[src/rtl/gcore_pkg.sv]
// gcore_pkg: opcodes, instruction field positions and FSM encoding shared by the issue block.
package gcore_pkg;
  typedef enum logic [2:0] {
    OP_ADD = 3'b000,
    OP_SUB = 3'b001,
    OP_AND = 3'b010,
    OP_OR  = 3'b011,
    OP_XOR = 3'b100,
    OP_LDI = 3'b101,
    OP_SLT = 3'b110,
    OP_BZ  = 3'b111
  } op_e;
  typedef enum logic [1:0] {
    S_IDLE  = 2'd0,
    S_ISSUE = 2'd1,
    S_WB    = 2'd2
  } state_e;
  localparam int OP_MSB  = 15;
  localparam int OP_LSB  = 13;
  localparam int RD_MSB  = 12;
  localparam int RD_LSB  = 11;
  localparam int RS_MSB  = 10;
  localparam int RS_LSB  = 9;
  localparam int RT_MSB  = 1;
  localparam int RT_LSB  = 0;
  localparam int IMM_MSB = 7;
  localparam int IMM_LSB = 0;
endpackage

[src/rtl/gcore_regfile.sv]
// gcore_regfile: 4x8 register file, two read ports, one write port, debug read; R0 is hardwired zero.
module gcore_regfile (
  input  logic       clk,
  input  logic       rst_n,
  input  logic [1:0] ra_sel,
  input  logic [1:0] rb_sel,
  input  logic       we,
  input  logic [1:0] w_sel,
  input  logic [7:0] w_data,
  input  logic [1:0] dbg_sel,
  output logic [7:0] ra_data,
  output logic [7:0] rb_data,
  output logic [7:0] dbg_data
);
  logic [7:0] r_q [4];
  // r_q[0] is reset and never written, so plain indexing reads it as zero
  always_ff @(posedge clk or negedge rst_n) begin
    if (!rst_n) begin
      for (int i = 0; i < 4; i++) r_q[i] <= '0;
    end else if (we && w_sel != 2'd0) begin
      r_q[w_sel] <= w_data;
    end
  end
  assign ra_data  = r_q[ra_sel];
  assign rb_data  = r_q[rb_sel];
  assign dbg_data = r_q[dbg_sel];
endmodule

[src/rtl/alu_issue.sv]
// alu_issue: single-issue front end that feeds an external ALU and writes its result back.
module alu_issue
  import gcore_pkg::*;
(
  input  logic        clk,
  input  logic        rst_n,
  input  logic        instr_valid,
  input  logic [15:0] instr,
  output logic        instr_ready,
  output logic [2:0]  alu_op,
  output logic [7:0]  alu_a,
  output logic [7:0]  alu_b,
  input  logic [7:0]  alu_ans,
  input  logic        alu_zero,
  output logic        res_valid,
  output logic [7:0]  res_data,
  output logic        br_taken,
  output logic [7:0]  br_off,
  input  logic [1:0]  dbg_sel,
  output logic [7:0]  dbg_data
);
  state_e     state_q;
  op_e        op_q;
  logic [1:0] rd_q;
  logic [7:0] imm_q;
  logic [2:0] alu_op_q;
  logic [7:0] alu_a_q;
  logic [7:0] alu_b_q;
  logic [7:0] ra_data;
  logic [7:0] rb_data;
  logic       wb;
  logic       we;
  op_e        op;
  assign op          = op_e'(instr[OP_MSB:OP_LSB]);
  assign instr_ready = state_q == S_IDLE && rst_n;
  assign wb          = state_q == S_WB;
  assign we          = wb && op_q != OP_BZ;
  gcore_regfile u_rf (
    .clk      (clk),
    .rst_n    (rst_n),
    .ra_sel   (instr[RS_MSB:RS_LSB]),
    .rb_sel   (instr[RT_MSB:RT_LSB]),
    .we       (we),
    .w_sel    (rd_q),
    .w_data   (res_data),
    .dbg_sel  (dbg_sel),
    .ra_data  (ra_data),
    .rb_data  (rb_data),
    .dbg_data (dbg_data)
  );
  always_ff @(posedge clk or negedge rst_n) begin
    if (!rst_n) begin
      state_q  <= S_IDLE;
      op_q     <= OP_ADD;
      rd_q     <= '0;
      imm_q    <= '0;
      alu_op_q <= '0;
      alu_a_q  <= '0;
      alu_b_q  <= '0;
    end else begin
      case (state_q)
        S_IDLE: if (instr_valid) begin
          op_q  <= op;
          rd_q  <= instr[RD_MSB:RD_LSB];
          imm_q <= instr[IMM_MSB:IMM_LSB];
          if (op == OP_LDI) begin
            state_q <= S_WB;
          end else begin
            alu_op_q <= op;
            alu_a_q  <= ra_data;
            alu_b_q  <= op == OP_BZ ? 8'h00 : rb_data;
            state_q  <= S_ISSUE;
          end
        end
        S_ISSUE: state_q <= S_WB;
        default: state_q <= S_IDLE;
      endcase
    end
  end
  // alu_ans/alu_zero are only valid during WB, so result and branch are formed from them there
  assign alu_op    = alu_op_q;
  assign alu_a     = alu_a_q;
  assign alu_b     = alu_b_q;
  assign res_valid = wb;
  assign res_data  = !wb || op_q == OP_BZ ? 8'h00 : op_q == OP_LDI ? imm_q : alu_ans;
  assign br_taken  = wb && op_q == OP_BZ && alu_zero;
  assign br_off    = br_taken ? imm_q : 8'h00;
endmodule
[config.mk]
export PLATFORM = asap7
export DESIGN_NAME = alu_issue
export DESIGN_NICKNAME = d
export VERILOG_FILES = /design/src/rtl/gcore_pkg.sv /design/src/rtl/gcore_regfile.sv /design/src/rtl/alu_issue.sv
export SDC_FILE = /design/constraint.sdc
export NUM_CORES = 1
export LEC_CHECK = 0
export BUFFER_PORTS_ARGS = -buffer_cell BUFx2_ASAP7_75t_R
export CAP_MARGIN = 40
export CORE_ASPECT_RATIO = 0.5
export CORE_MARGIN = 1.5
export CORE_UTILIZATION = 60
export CORNER = TC
export CTS_CLUSTER_DIAMETER = 40
export DETAILED_ROUTE_END_ITERATION = 16
export GPL_TIMING_DRIVEN = 0
export MAX_ROUTING_LAYER = M5
export PLACE_DENSITY = 0.95
export SKIP_LAST_GASP = 1
export SLEW_MARGIN = 20
export SYNTH_ARGS = -nofsm -noshare
export SYNTH_HDL_FRONTEND = slang
export SYNTH_SLANG_ARGS = --single-unit
export TNS_END_PERCENT = 50
[constraint.sdc]
# times in ps, capacitances in fF
create_clock -name clk -period 657 [get_ports clk]
set_input_delay 164.25 -clock clk [delete_from_list [all_inputs] [get_ports clk]]
set_output_delay 164.25 -clock clk [all_outputs]
set_load 10 [all_outputs]
==> out/results.tsv, run 1 <==
stage	metric	value	unit
status	outcome	completed	
setup_path	crit_family	buffers and inverters	
yosys	synth.avg_cell_area	0.137	um2
yosys	ys_ff_latch	58	
yosys	syn_inst	349	
route	ant_nets	0	
job	drv_cap	0	
setup_path	worstSetupEndpointType	primary output	
timing	setup_viol	0	
setup_path	crit_top_cell	BUFx2	
setup_path	crit_type	in2out	
pwr	swShare	0.421	
timing	period_share	0.775	
floorplan	die_w	15.6	um
setup_path	crit_path_start_kind	primary input	
floorplan	die_area	146	um2
pwr	vdd_ir_drop_max	4.43	mV
clock_tree	cts_buffer_depth	2	
route	m2_length	365	um
setup_path	cpMaxStageDelayCell	BUFx2	
floorplan	core	74.7	um2
yosys	netlist_area	47.8	um2
setup_path	crit_chain	BUFx2 > BUFx2 > NAND2x1 > OA211x2 > AO21x1 > BUFx2	
clock_tree	root_buffer	BUFx4	
cells_and_area	diodes	0	
route	route.m3.wl	494	um
route	wl_m4	195	um
global_route	gr-usage-all-layers	0.116	
timing	timing.fmax	1.96	GHz
min_path	worstHoldEndpoint	alu_op[2]$_DFFE_PN0P_	
pwr	clkPwrFrac	0.165	
placement	placed_cells	521	
cells_and_area	area_growth	23.8	%
min_path	worst_hold_path_type	reg2reg	
yosys	synth-simple-area-share	0.189	
yosys	ys_seq_area_frac	0.460	
setup_path	crit_buf_inv	3	
global_route	grt_pass1_wl	1640	um
timing	max_slew_margin	0.725	
yosys	synth_cell_types	24	
clock_tree	numCtsBuffers	9	
global_route	grt_overflow	0	
yosys	synth_warnings	1	
setup_path	r2r_end	u_rf.r_q[9]$_DFFE_PN0P_	
placement	io_buffers	71	
route	num_vias	3711	
yosys	synth_compound_area_frac	0.254	
timing	max_slew.worst_pin.slew	88.0	ps
clock_tree	cts_htree_levels	3	
min_path	hold_depth	1	
setup_path	max_stage_delay	40	ps
pwr	powerDensity	9350	mW/mm2
timing	tns	0	ps
global_route	grt_pass1_vias	3343	
cells_and_area	drive_gt1_frac	0.360	
setup_path	reg2regPathDepth	6	
pwr	intPower	0.321	mW
min_path	min_from	alu_op[2]$_DFFE_PN0P_	
clock_tree	cts_tree	done	
clock_tree	hold_buffers	0	
yosys	synth_comb_area_leader	compound AO/OA/AOI/OAI gates	
setup_path	worstPathRequired	493	ps
timing	timing.final.ws_setup	148	ps
floorplan	ios	76	
floorplan	rows	22	
clock_tree	clk_pin_slew_worst_paths	20	ps
cells_and_area	fin_nets	520	
timing	fin_crit	509	ps
pwr	power_frac_seq	0.362	
floorplan	initial_utilization	0.640	
setup_path	ff2ff_setup_slack	397	ps
timing	hold_viol_final	0	
yosys	synth_xor_area_frac	0	
clock_tree	cts_num_sinks	58	
pwr	p_leak	42.1	nW
route	highest_layer	M5	
cells_and_area	stdcell_count	538	
global_route	grt_max_degree	60	
route	drcViolationCount	0	
pwr	share_comb_of_total_power	0.472	
clock_tree	post-cts-setup-buffer-count	0	
clock_tree	cts-resized-gates	0	
clock_tree	clock_latency	61	ps
setup_path	path_max_fanout	10	
route	postRouteWirelength	1090	um
placement	hpwl	846	um
pwr	p_switching	0.233	mW
yosys	synth-adder-area-share	0	
setup_path	arrival	345	ps
timing	drv_slew	0	
setup_path	r2r_start	op_q[2]$_DFFE_PN0P_	
route	drt_iter0_drc	95	
floorplan	die_h	9.31	um
placement	pre_cts_slack	128	ps
route	avgViaCountPerCell	6.90	
timing	rsz0062_at_grt	false	
route	drt-pass1-iter-count	4	
route	wl_per_cell	2.03	um
placement	gp_congestion	0.606	
timing	skew	4.42	ps
-- power by group through the flow --
| stage | sequential (mW) | clock (mW) | combinational, mW |
|---|---|---|---|
| 6_report | 0.201 | 0.0915 | 0.262 |
| 5_1_grt | 0.202 | 0.0950 | 0.271 |
| 4_1_cts | 0.200 | 0.0913 | 0.261 |
| 3_5_place_dp | 0.202 | 0 | 0.260 |
| 3_3_place_gp | 0.201 | 0 | 0.256 |
| 2_1_floorplan | 0.195 | 0 | 0.217 |
-- cell type report --
class | instances | area (um2)
flip-flops and latches | 58 | 22.0
multi-input cells | 217 | 21.2
fillers | 359 | 15.5
repair buffers | 73 | 5.67
tie cells | 58 | 2.54
inverters | 54 | 2.38
plain buffers | 19 | 2.25
clock buffers | 15 | 1.95
well taps | 44 | 1.28
-- worst max path at each step --
stage / startpoint / cells past startpoint / end
floorplan: dbg_sel[1] / 5 / dbg_data[2]
detailed placement: rst_n / 3 / instr_ready
finish: dbg_sel[1] / 6 / dbg_data[2]
global route: dbg_sel[1] / 6 / dbg_data[2]
CTS: rst_n / 3 / instr_ready
global placement: rst_n / 3 / instr_ready
-- cell usage after synthesis (all sizes together) --
cell type	number	area [um2]
TIEHI	1	0.0437
DFFASRHQN	58	22.0
OA21	42	4.29
AND4	1	0.102
AOI22	2	0.292
AO221	8	1.17
AOI21	1	0.117
INV	54	2.38
BUF	19	2.25
AND2	11	0.962
NOR2	22	1.92
OR5	4	0.467
OR2	1	0.0875
AO21	37	3.24
OAI21	2	0.233
AND3	9	0.787
NOR3	1	0.160
AO32	8	0.933
OA211	16	1.87
NAND2	52	4.55
-- sequential cells by signal, summed over array words and instances, names as in the netlist --
signal and count:
u_rf.r_q 24, alu_a 8, alu_b 8, imm_q 8, alu_op 3, op_q 3
rd_q 2, state_q 2
-- cell families (layout without fill, tap and decap cells) --
group	after synthesis	in the layout
DFF	58	58
and+or+nand+nor	101	101
buffers and inverters	73	161
AOI/OAI and AO/OA	116	116
other	1	58
-- cell usage in the layout (no fill, tap or decap), drive strengths merged --
cell type | netlist | layout
BUF | 19 | 107
OAI21 | 2 | 2
AND2 | 11 | 11
OA211 | 16 | 16
NOR3 | 1 | 1
AOI21 | 1 | 1
AOI22 | 2 | 2
OA21 | 42 | 42
NOR2 | 22 | 22
AO32 | 8 | 8
OR5 | 4 | 4
NAND2 | 52 | 52
AO221 | 8 | 8
OR2 | 1 | 1
TIEHI | 1 | 58
INV | 54 | 54
AND4 | 1 | 1
AND3 | 9 | 9
DFFASRHQN | 58 | 58
AO21 | 37 | 37
-- stage by stage --
stage	area (um2)	utilization	hold WS [ps]	total power, mW
after floorplan	50.3	-	57.5	0.412
after global placement	56.8	0.760	60.3	0.457
after detailed placement	56.8	0.760	59.6	0.462
after CTS	58.7	0.786	60.4	0.552
after global routing	59.2	0.792	62.3	0.568
final	59.2	0.792	62.0	0.554
-- routing by layer --
layer  vias up  GRT usage
M4          50     0.0408
M1        1389          -
M2        1898      0.205
M3         374      0.162
M7           -          -
M5           0     0.0309
M6           0          -
Power figures use the tool's default switching activity.
==> inputs of run 2 (changes only) <==
ABC_AREA = 1   (was default)
CORE_UTILIZATION = 57   (was 60)
PLACE_DENSITY = 0.92   (was 0.95)
clock period = 480 ps   (was 657 ps; I/O delays follow)
==> run 2 against run 1 <==
Net effect:
- hold slack worse by 3.3 ps
- final cell count is 10% higher
- clock skew is 1.1 ps lower
- synthesized cell count is 15% higher
- sequential share of layout area is 3.1 points lower
- design area is 9.0% higher
- clock power is 41% higher
==> out/results.tsv, run 2 <==
stage	metric	value	unit	change
setup_path	worstPathRequired	360	ps	was 493 ps
timing	hold_viol_final	0		unchanged
yosys	syn_inst	403		was 349
pwr	powerDensity	12300	mW/mm2	was 9350 mW/mm2
yosys	synth_most_common_cell	AOI21x1		was DFFASRHQNx1
setup_path	max_stage_delay	80	ps	was 40 ps
setup_path	r2r_start	state_q[0]$_DFFE_PN0P_		was op_q[2]$_DFFE_PN0P_
yosys	synthArstFlopShare	1.00		unchanged
timing	max_slew.worst_pin.slew	82.8	ps	was 88.0 ps
yosys	synthFlopType	DFFASRHQNx1		unchanged
clock_tree	clock_latency	62	ps	was 61 ps
route	route.m3.wl	502	um	was 494 um
floorplan	initial_utilization	0.602		was 0.640
route	drt-pass1-iter-count	4		unchanged
floorplan	core	88.2	um2	was 74.7 um2
pwr	p_leak	42.5	nW	was 42.1 nW
clock_tree	cts_htree_levels	3		unchanged
timing	max_slew_margin	0.741		was 0.725
setup_path	worstSetupEndpointType	primary output		unchanged
timing	period_share	0.948		
timing	tns	0	ps	unchanged
floorplan	die_area	163	um2	was 146 um2
route	num_vias	3991		was 3711
cells_and_area	n_fill_cell	454		was 359
route	wl_m4	168	um	was 195 um
min_path	min_from	alu_op[2]$_DFFE_PN0P_		unchanged
global_route	grt_pass1_vias	3662		was 3343
route	wl_per_cell	1.88	um	was 2.03 um
yosys	yosys.area.top_type	DFFASRHQNx1		unchanged
setup_path	crit_buf_inv	4		was 3
global_route	use_m3	0.156		was 0.162
clock_tree	post-cts-setup-buffer-count	0		unchanged
route	postRouteWirelength	1110	um	was 1090 um
global_route	grt_pass1_wl	1830	um	was 1640 um
clock_tree	cts_buffer_depth	2		unchanged
global_route	gr-usage-all-layers	0.113		was 0.116
timing	timing.fmax	2.20	GHz	
timing	setup_viol	0		unchanged
floorplan	ios	76		unchanged
global_route	grt_max_degree	60		unchanged
setup_path	path_max_fanout	10		unchanged
timing	drv_slew	0		unchanged
clock_tree	cts-resized-gates	0		unchanged
timing	timing.final.ws_setup	24.7	ps	was 148 ps
setup_path	crit_path_start_kind	flop		was primary input
setup_path	arrival	335	ps	was 345 ps
placement	io_buffers	68		was 71
placement	pre_cts_slack	32.8	ps	was 128 ps
timing	fin_crit	455	ps	
cells_and_area	area.sequential	22.0	um2	unchanged
setup_path	cpMaxStageDelayCell	DFFASRHQNx1		was BUFx2
floorplan	die_w	16.6	um	was 15.6 um
global_route	m4_usage	0.0387		was 0.0408
status	outcome	completed		unchanged
yosys	ys_ff_latch	58		unchanged
yosys	synth.top_cell.area_share	0.414		was 0.460
cells_and_area	drive_gt1_frac	0.233		was 0.360
setup_path	crit_family	buffers and inverters		unchanged
job	drv_cap	0		unchanged
yosys	synth_cell_types	20		was 24
yosys	synth_commonest_cells	AOI21x1, INVx1, DFFASRHQNx1		was DFFASRHQNx1, INVx1, NAND2x1
setup_path	cp-startpoint	state_q[1]$_DFFE_PN0P_		was dbg_sel[1]
cells_and_area	area_growth	21.6	%	was 23.8%
route	avgViaCountPerCell	6.72		was 6.90
floorplan	die_h	9.82	um	was 9.31 um
route	ant_nets	0		unchanged
global_route	top_usage_layer	M2		unchanged
cells_and_area	regMostFlops	u_rf.r_q		unchanged
yosys	synth_warnings	1		unchanged
yosys	synth.avg_cell_area	0.132	um2	was 0.137 um2
clock_tree	hold_buffers	0		unchanged
route	drt_iter0_drc	74		was 95
placement	hpwl	899	um	was 846 um
route	drcViolationCount	0		unchanged
yosys	synthTopCellsByArea	DFFASRHQNx1, AOI21x1, NOR2x1, INVx1, AO21x1		was DFFASRHQNx1, NAND2x1, OA21x2, AO21x1, INVx1
setup_path	crit_type	reg2out		was in2out
cells_and_area	final_common_cell	AOI21x1		was BUFx2
clock_tree	clk_pin_slew_worst_paths	20	ps	about the same
cells_and_area	diodes	0		unchanged
timing	skew	3.31	ps	was 4.42 ps
pwr	vdd_ir_drop_max	2.97	mV	was 4.43 mV
clock_tree	numCtsBuffers	9		unchanged
cells_and_area	largest_register_ffs	24		unchanged
floorplan	rows	24		was 22
placement	gp_congestion	0.593		was 0.606
cells_and_area	final_cell_mix	AOI21x1, BUFx2, INVx1		was BUFx2, DFFASRHQNx1, TIEHIx1
min_path	worst_hold_path_type	reg2reg		unchanged
yosys	ys_seq_area_frac	0.414		was 0.460
timing	rsz0062_at_grt	false		unchanged
global_route	m2_usage	0.209		was 0.205
route	m2_length	397	um	was 365 um
clock_tree	cts_tree	done		unchanged
setup_path	crit_chain	INVx2 > NAND2x1 > AOI21x1 > BUFx6f > OAI21x1 > INVx1 > BUFx2		was BUFx2 > BUFx2 > NAND2x1 > OA211x2 > AO21x1 > BUFx2
yosys	netlist_area	53.1	um2	was 47.8 um2
clock_tree	root_buffer	BUFx4		unchanged
cells_and_area	multi_input_area	25.6	um2	was 21.2 um2
cells_and_area	fin_nets	571		was 520
global_route	grt_overflow	0		unchanged
clock_tree	cts_num_sinks	58		unchanged
## run 2: cell types whose count changed in the layout (fill, tap and decap cells not counted), moves of 4 or more
cell | previous run | this run
AND2x2 | 11 | 3
AND3x1 | 9 | 20
AO21x1 | 37 | 28
AO221x1 | 8 | 0
AOI21x1 | 1 | 86
BUFx12f | 4 | 0
INVx1 | 53 | 63
INVx2 | 1 | 6
NAND2x1 | 52 | 27
NOR2x1 | 22 | 54
OA211x2 | 16 | 0
OA21x2 | 42 | 0
OAI21x1 | 2 | 16
OR5x1 | 4 | 0
## run 2: logic make-up after synthesis
family | synth area share
buffers and inverters | 0.102
AOI/OAI and AO/OA | 0.288
and+or+nand+nor | 0.195
other | 0.000824
DFF | 0.414
## run 2: area by class of cell
cell class	count	share of cell area
Multi-Input combinational cell	250	0.397
Tap cell	48	0.0217
Inverter	70	0.0493
Timing Repair Buffer	70	0.0854
Tie cell	58	0.0393
Buffer	24	0.0343
Clock buffer	16	0.0321
Sequential cell	58	0.341
## run 2: final timing paths
kind	to	slack, ps	cells after the start
max	res_data[5]	25	7
min	alu_op[2]$_DFFE_PN0P_	59	1
max reg2reg	alu_b[1]$_DFFE_PN0P_	204	5
min reg2reg	alu_op[2]$_DFFE_PN0P_	59	1
max in group asynchronous	alu_b[7]$_DFFE_PN0P_	340	2
min in group asynchronous	imm_q[3]$_DFFE_PN0P_	62	1
## run 2: worst reg2reg max path: stages (launching register included)
cell and delay, ps:
DFFASRHQNx1 88, NAND3x2 49, NOR2x2 45, INVx3 40, NAND2x1 22, OAI21x1 11
## run 2: where the power goes
| group | total, mW | leakage (nW) | switching (mW) | internal, mW |
|---|---|---|---|---|
| Sequential | 0.262 | 10.4 | 0.0446 | 0.218 |
| Combinational | 0.404 | 29.4 | 0.278 | 0.126 |
| Clock | 0.129 | 2.64 | 0.0503 | 0.0787 |
| Total | 0.795 | 42.5 | 0.373 | 0.422 |
## run 2: routing by layer
layer	part of all wire	vias up
M7	0	-
M6	0	0
M5	0.040	0
M4	0.15	45
M3	0.45	315
M2	0.36	2121
M1	-	1510
## run 2: stage by stage
stage,hold WS (ps),instances,total power [mW],utilization,area (um2)
floorplan,56.2,460,0.600,-,55.5
finish,58.7,594,0.795,0.732,64.5
detailed placement,59.0,576,0.669,0.702,61.9
global placement,57.6,576,0.662,0.702,61.9
global route,60.9,594,0.821,0.732,64.5
CTS,59.1,592,0.794,0.726,64.0
==> inputs of run 3 (changes only) <==
BUFFER_PORTS_ARGS = -buffer_cell BUFx4_ASAP7_75t_R   (was -buffer_cell BUFx2_ASAP7_75t_R)
CORE_MARGIN = 2   (was 1.5)
clock period = 430 ps   (was 480 ps; I/O delays follow)
==> run 3 against run 2 <==
Net effect:
- sequential share of layout area decreased by 1.1 points
- final cell count is 1.5% higher
- hold slack better by 0.21 ps
- total power increased by 15%
- first-iteration DRC count is 39% lower
- clock skew rose by 0.17 ps
- design area is 3.5% higher
- largest cell class unchanged
==> out/results.tsv, run 3 (synthesis results as in run 2) <==
stage	metric	value	unit	change
global_route	grt_pass1_wl	1810	um	was 1830 um
floorplan	initial_utilization	0.604		was 0.602
floorplan	die_w	17.6	um	was 16.6 um
pwr	share_comb_of_total_power	0.531		was 0.508
clock_tree	numCtsBuffers	9		unchanged
cells_and_area	stdcell_count	603		was 594
clock_tree	cts-resized-gates	0		unchanged
clock_tree	clock_latency	61	ps	was 62 ps
route	avgViaCountPerCell	6.62		was 6.72
route	drt_iter0_drc	45		was 74
timing	tns	0	ps	unchanged
placement	placed_cells	576		unchanged
floorplan	rows	24		unchanged
route	wl_per_cell	1.92	um	was 1.88 um
setup_path	r2r_start	state_q[0]$_DFFE_PN0P_		unchanged
cells_and_area	diodes	0		unchanged
setup_path	reg2regPathDepth	6		was 5
clock_tree	cts_num_sinks	58		unchanged
global_route	grt_pass1_vias	3600		was 3662
timing	rsz0062_at_grt	false		unchanged
global_route	gr-usage-all-layers	0.0983		was 0.113
setup_path	worstSetupEndpointType	primary output		unchanged
clock_tree	hold_buffers	0		unchanged
pwr	intPower	0.494	mW	was 0.422 mW
cells_and_area	fin_nets	580		was 571
timing	setup_viol	0		unchanged
placement	hpwl	911	um	was 899 um
floorplan	ios	76		unchanged
floorplan	die_h	10.8	um	was 9.82 um
timing	max_slew.worst_pin.slew	162	ps	was 82.8 ps
clock_tree	cts_htree_levels	3		unchanged
timing	fin_crit	414	ps	
clock_tree	cts_tree	done		unchanged
pwr	powerDensity	13600	mW/mm2	was 12300 mW/mm2
pwr	swShare	0.458		was 0.469
pwr	clkPwrFrac	0.149		was 0.162
setup_path	max_stage_delay	66	ps	was 80 ps
pwr	vdd_ir_drop_max	3.59	mV	was 2.97 mV
route	postRouteWirelength	1160	um	was 1110 um
setup_path	worstPathRequired	323	ps	was 360 ps
route	num_vias	3993		was 3991
cells_and_area	largest_register_ffs	24		unchanged
pwr	p_leak	47.0	nW	was 42.5 nW
route	wl_m4	189	um	was 168 um
setup_path	arrival	307	ps	was 335 ps
pwr	power_frac_seq	0.319		was 0.330
cells_and_area	regMostFlops	u_rf.r_q		unchanged
setup_path	crit_top_cell	NOR2x1		
global_route	grt_overflow	0		unchanged
status	outcome	completed		unchanged
setup_path	crit_type	reg2out		unchanged
floorplan	die_area	191	um2	was 163 um2
global_route	grt_max_degree	60		unchanged
cells_and_area	post-route-util	0.760		was 0.732
clock_tree	clk_pin_slew_worst_paths	20	ps	about the same
placement	io_buffers	68		unchanged
setup_path	ff2ff_setup_slack	158	ps	was 204 ps
timing	skew	3.48	ps	was 3.31 ps
timing	drv_slew	0		unchanged
pwr	p_switching	0.417	mW	was 0.373 mW
setup_path	crit_chain	NOR2x1 > BUFx6f > NAND2x1 > OR3x1 > BUFx3 > NOR2x1 > BUFx4		was INVx2 > NAND2x1 > AOI21x1 > BUFx6f > OAI21x1 > INVx1 > BUFx2
cells_and_area	area_growth	25.9	%	was 21.6%
timing	period_share	0.964		
pwr	finalPower	0.911	mW	was 0.795 mW
job	drv_cap	0		unchanged
cells_and_area	final_cell_mix	AOI21x1, BUFx4, INVx1		was AOI21x1, BUFx2, INVx1
route	m2_length	388	um	was 397 um
setup_path	r2r_end	alu_b[7]$_DFFE_PN0P_		was alu_b[1]$_DFFE_PN0P_
setup_path	endpoint	br_off[2]		was res_data[5]
floorplan	core	87.8	um2	was 88.2 um2
setup_path	crit_path_start_kind	flop		unchanged
placement	gp_congestion	0.612		was 0.593
setup_path	path_max_fanout	9		was 10
timing	max_slew_margin	0.494		was 0.741
timing	timing.fmax	2.41	GHz	
clock_tree	cts_buffer_depth	2		unchanged
clock_tree	root_buffer	BUFx4		unchanged
route	route.m3.wl	523	um	was 502 um
setup_path	cp-startpoint	op_q[0]$_DFFE_PN0P_		was state_q[1]$_DFFE_PN0P_
route	ant_nets	0		unchanged
timing	hold_viol_final	0		unchanged
cells_and_area	final_common_cell	AOI21x1		unchanged
route	drcViolationCount	0		unchanged
route	drt-pass1-iter-count	4		unchanged
min_path	worst_hold_path_type	reg2reg		unchanged
setup_path	cpMaxStageDelayCell	DFFASRHQNx1		unchanged
cells_and_area	drive_gt1_frac	0.245		was 0.233
run 3: cell count changes in the layout (fill, tap and decap cells not counted):
cell | previous run | this run
BUFx4 | 9 | 77
BUFx16f | 1 | 0
BUFx8 | 5 | 1
BUFx10 | 1 | 3
BUFx12 | 1 | 0
BUFx3 | 7 | 18
BUFx2 | 81 | 15
run 3: timing repair:
action	CTS	global route
setup buffers	2	9
pin swaps	0	1
endpoints found under the hold margin	0	0
setup endpoints to repair	6	17
run 3: layout make-up:
cell class              instances  area, um2
repair buffers                 79       7.90
multi-input cells             250       25.6
tie cells                      58       2.54
flip-flops and latches         58       22.0
inverters                      70       3.18
plain buffers                  24       2.22
fillers                       436       21.1
well taps                      48       1.40
clock buffers                  16       1.92
run 3: worst min path at each step:
stage,startpoint,endpoint,slack [ps],cells after the start
CTS,alu_op[0]$_DFFE_PN0P_,alu_op[0]$_DFFE_PN0P_,59,1
detailed placement,alu_op[0]$_DFFE_PN0P_,alu_op[0]$_DFFE_PN0P_,60,1
floorplan,alu_op[0]$_DFFE_PN0P_,alu_op[0]$_DFFE_PN0P_,56,1
finish,alu_op[0]$_DFFE_PN0P_,alu_op[0]$_DFFE_PN0P_,59,1
global placement,alu_op[0]$_DFFE_PN0P_,alu_op[0]$_DFFE_PN0P_,58,1
global route,alu_op[0]$_DFFE_PN0P_,alu_op[0]$_DFFE_PN0P_,60,1
run 3: layer usage:
metal	share of wire	up-vias	track usage
M7	0	-	-
M6	0	0	-
M5	0.048	0	0.0260
M4	0.16	48	0.0428
M3	0.45	291	0.135
M2	0.34	2126	0.169
M1	-	1528	-
run 3: power groups by stage:
stage,registers (mW),clock network [mW],logic [mW]
floorplan,0.290,0,0.380
global placement,0.294,0,0.467
detailed placement,0.296,0,0.472
CTS,0.291,0.137,0.475
global route,0.294,0.142,0.505
finish,0.291,0.136,0.484
run 3: critical path: cells and delay by family (launching register included):
kind                   cells  cell delay, ps
buffers and inverters      3              92
DFF                        1              66
and+or+nand+nor            4              86
run 3: through the flow:
stage / worst slack, ps / instance area (um2) / hold WS [ps]
global placement: 32.8 / 63.9 / 57.6
floorplan: 53.4 / 55.5 / 56.2
detailed placement: 29.9 / 63.9 / 59.5
global route: 3.39 / 66.8 / 60.4
CTS: 1.79 / 66.0 / 59.0
finish: 15.6 / 66.8 / 58.9
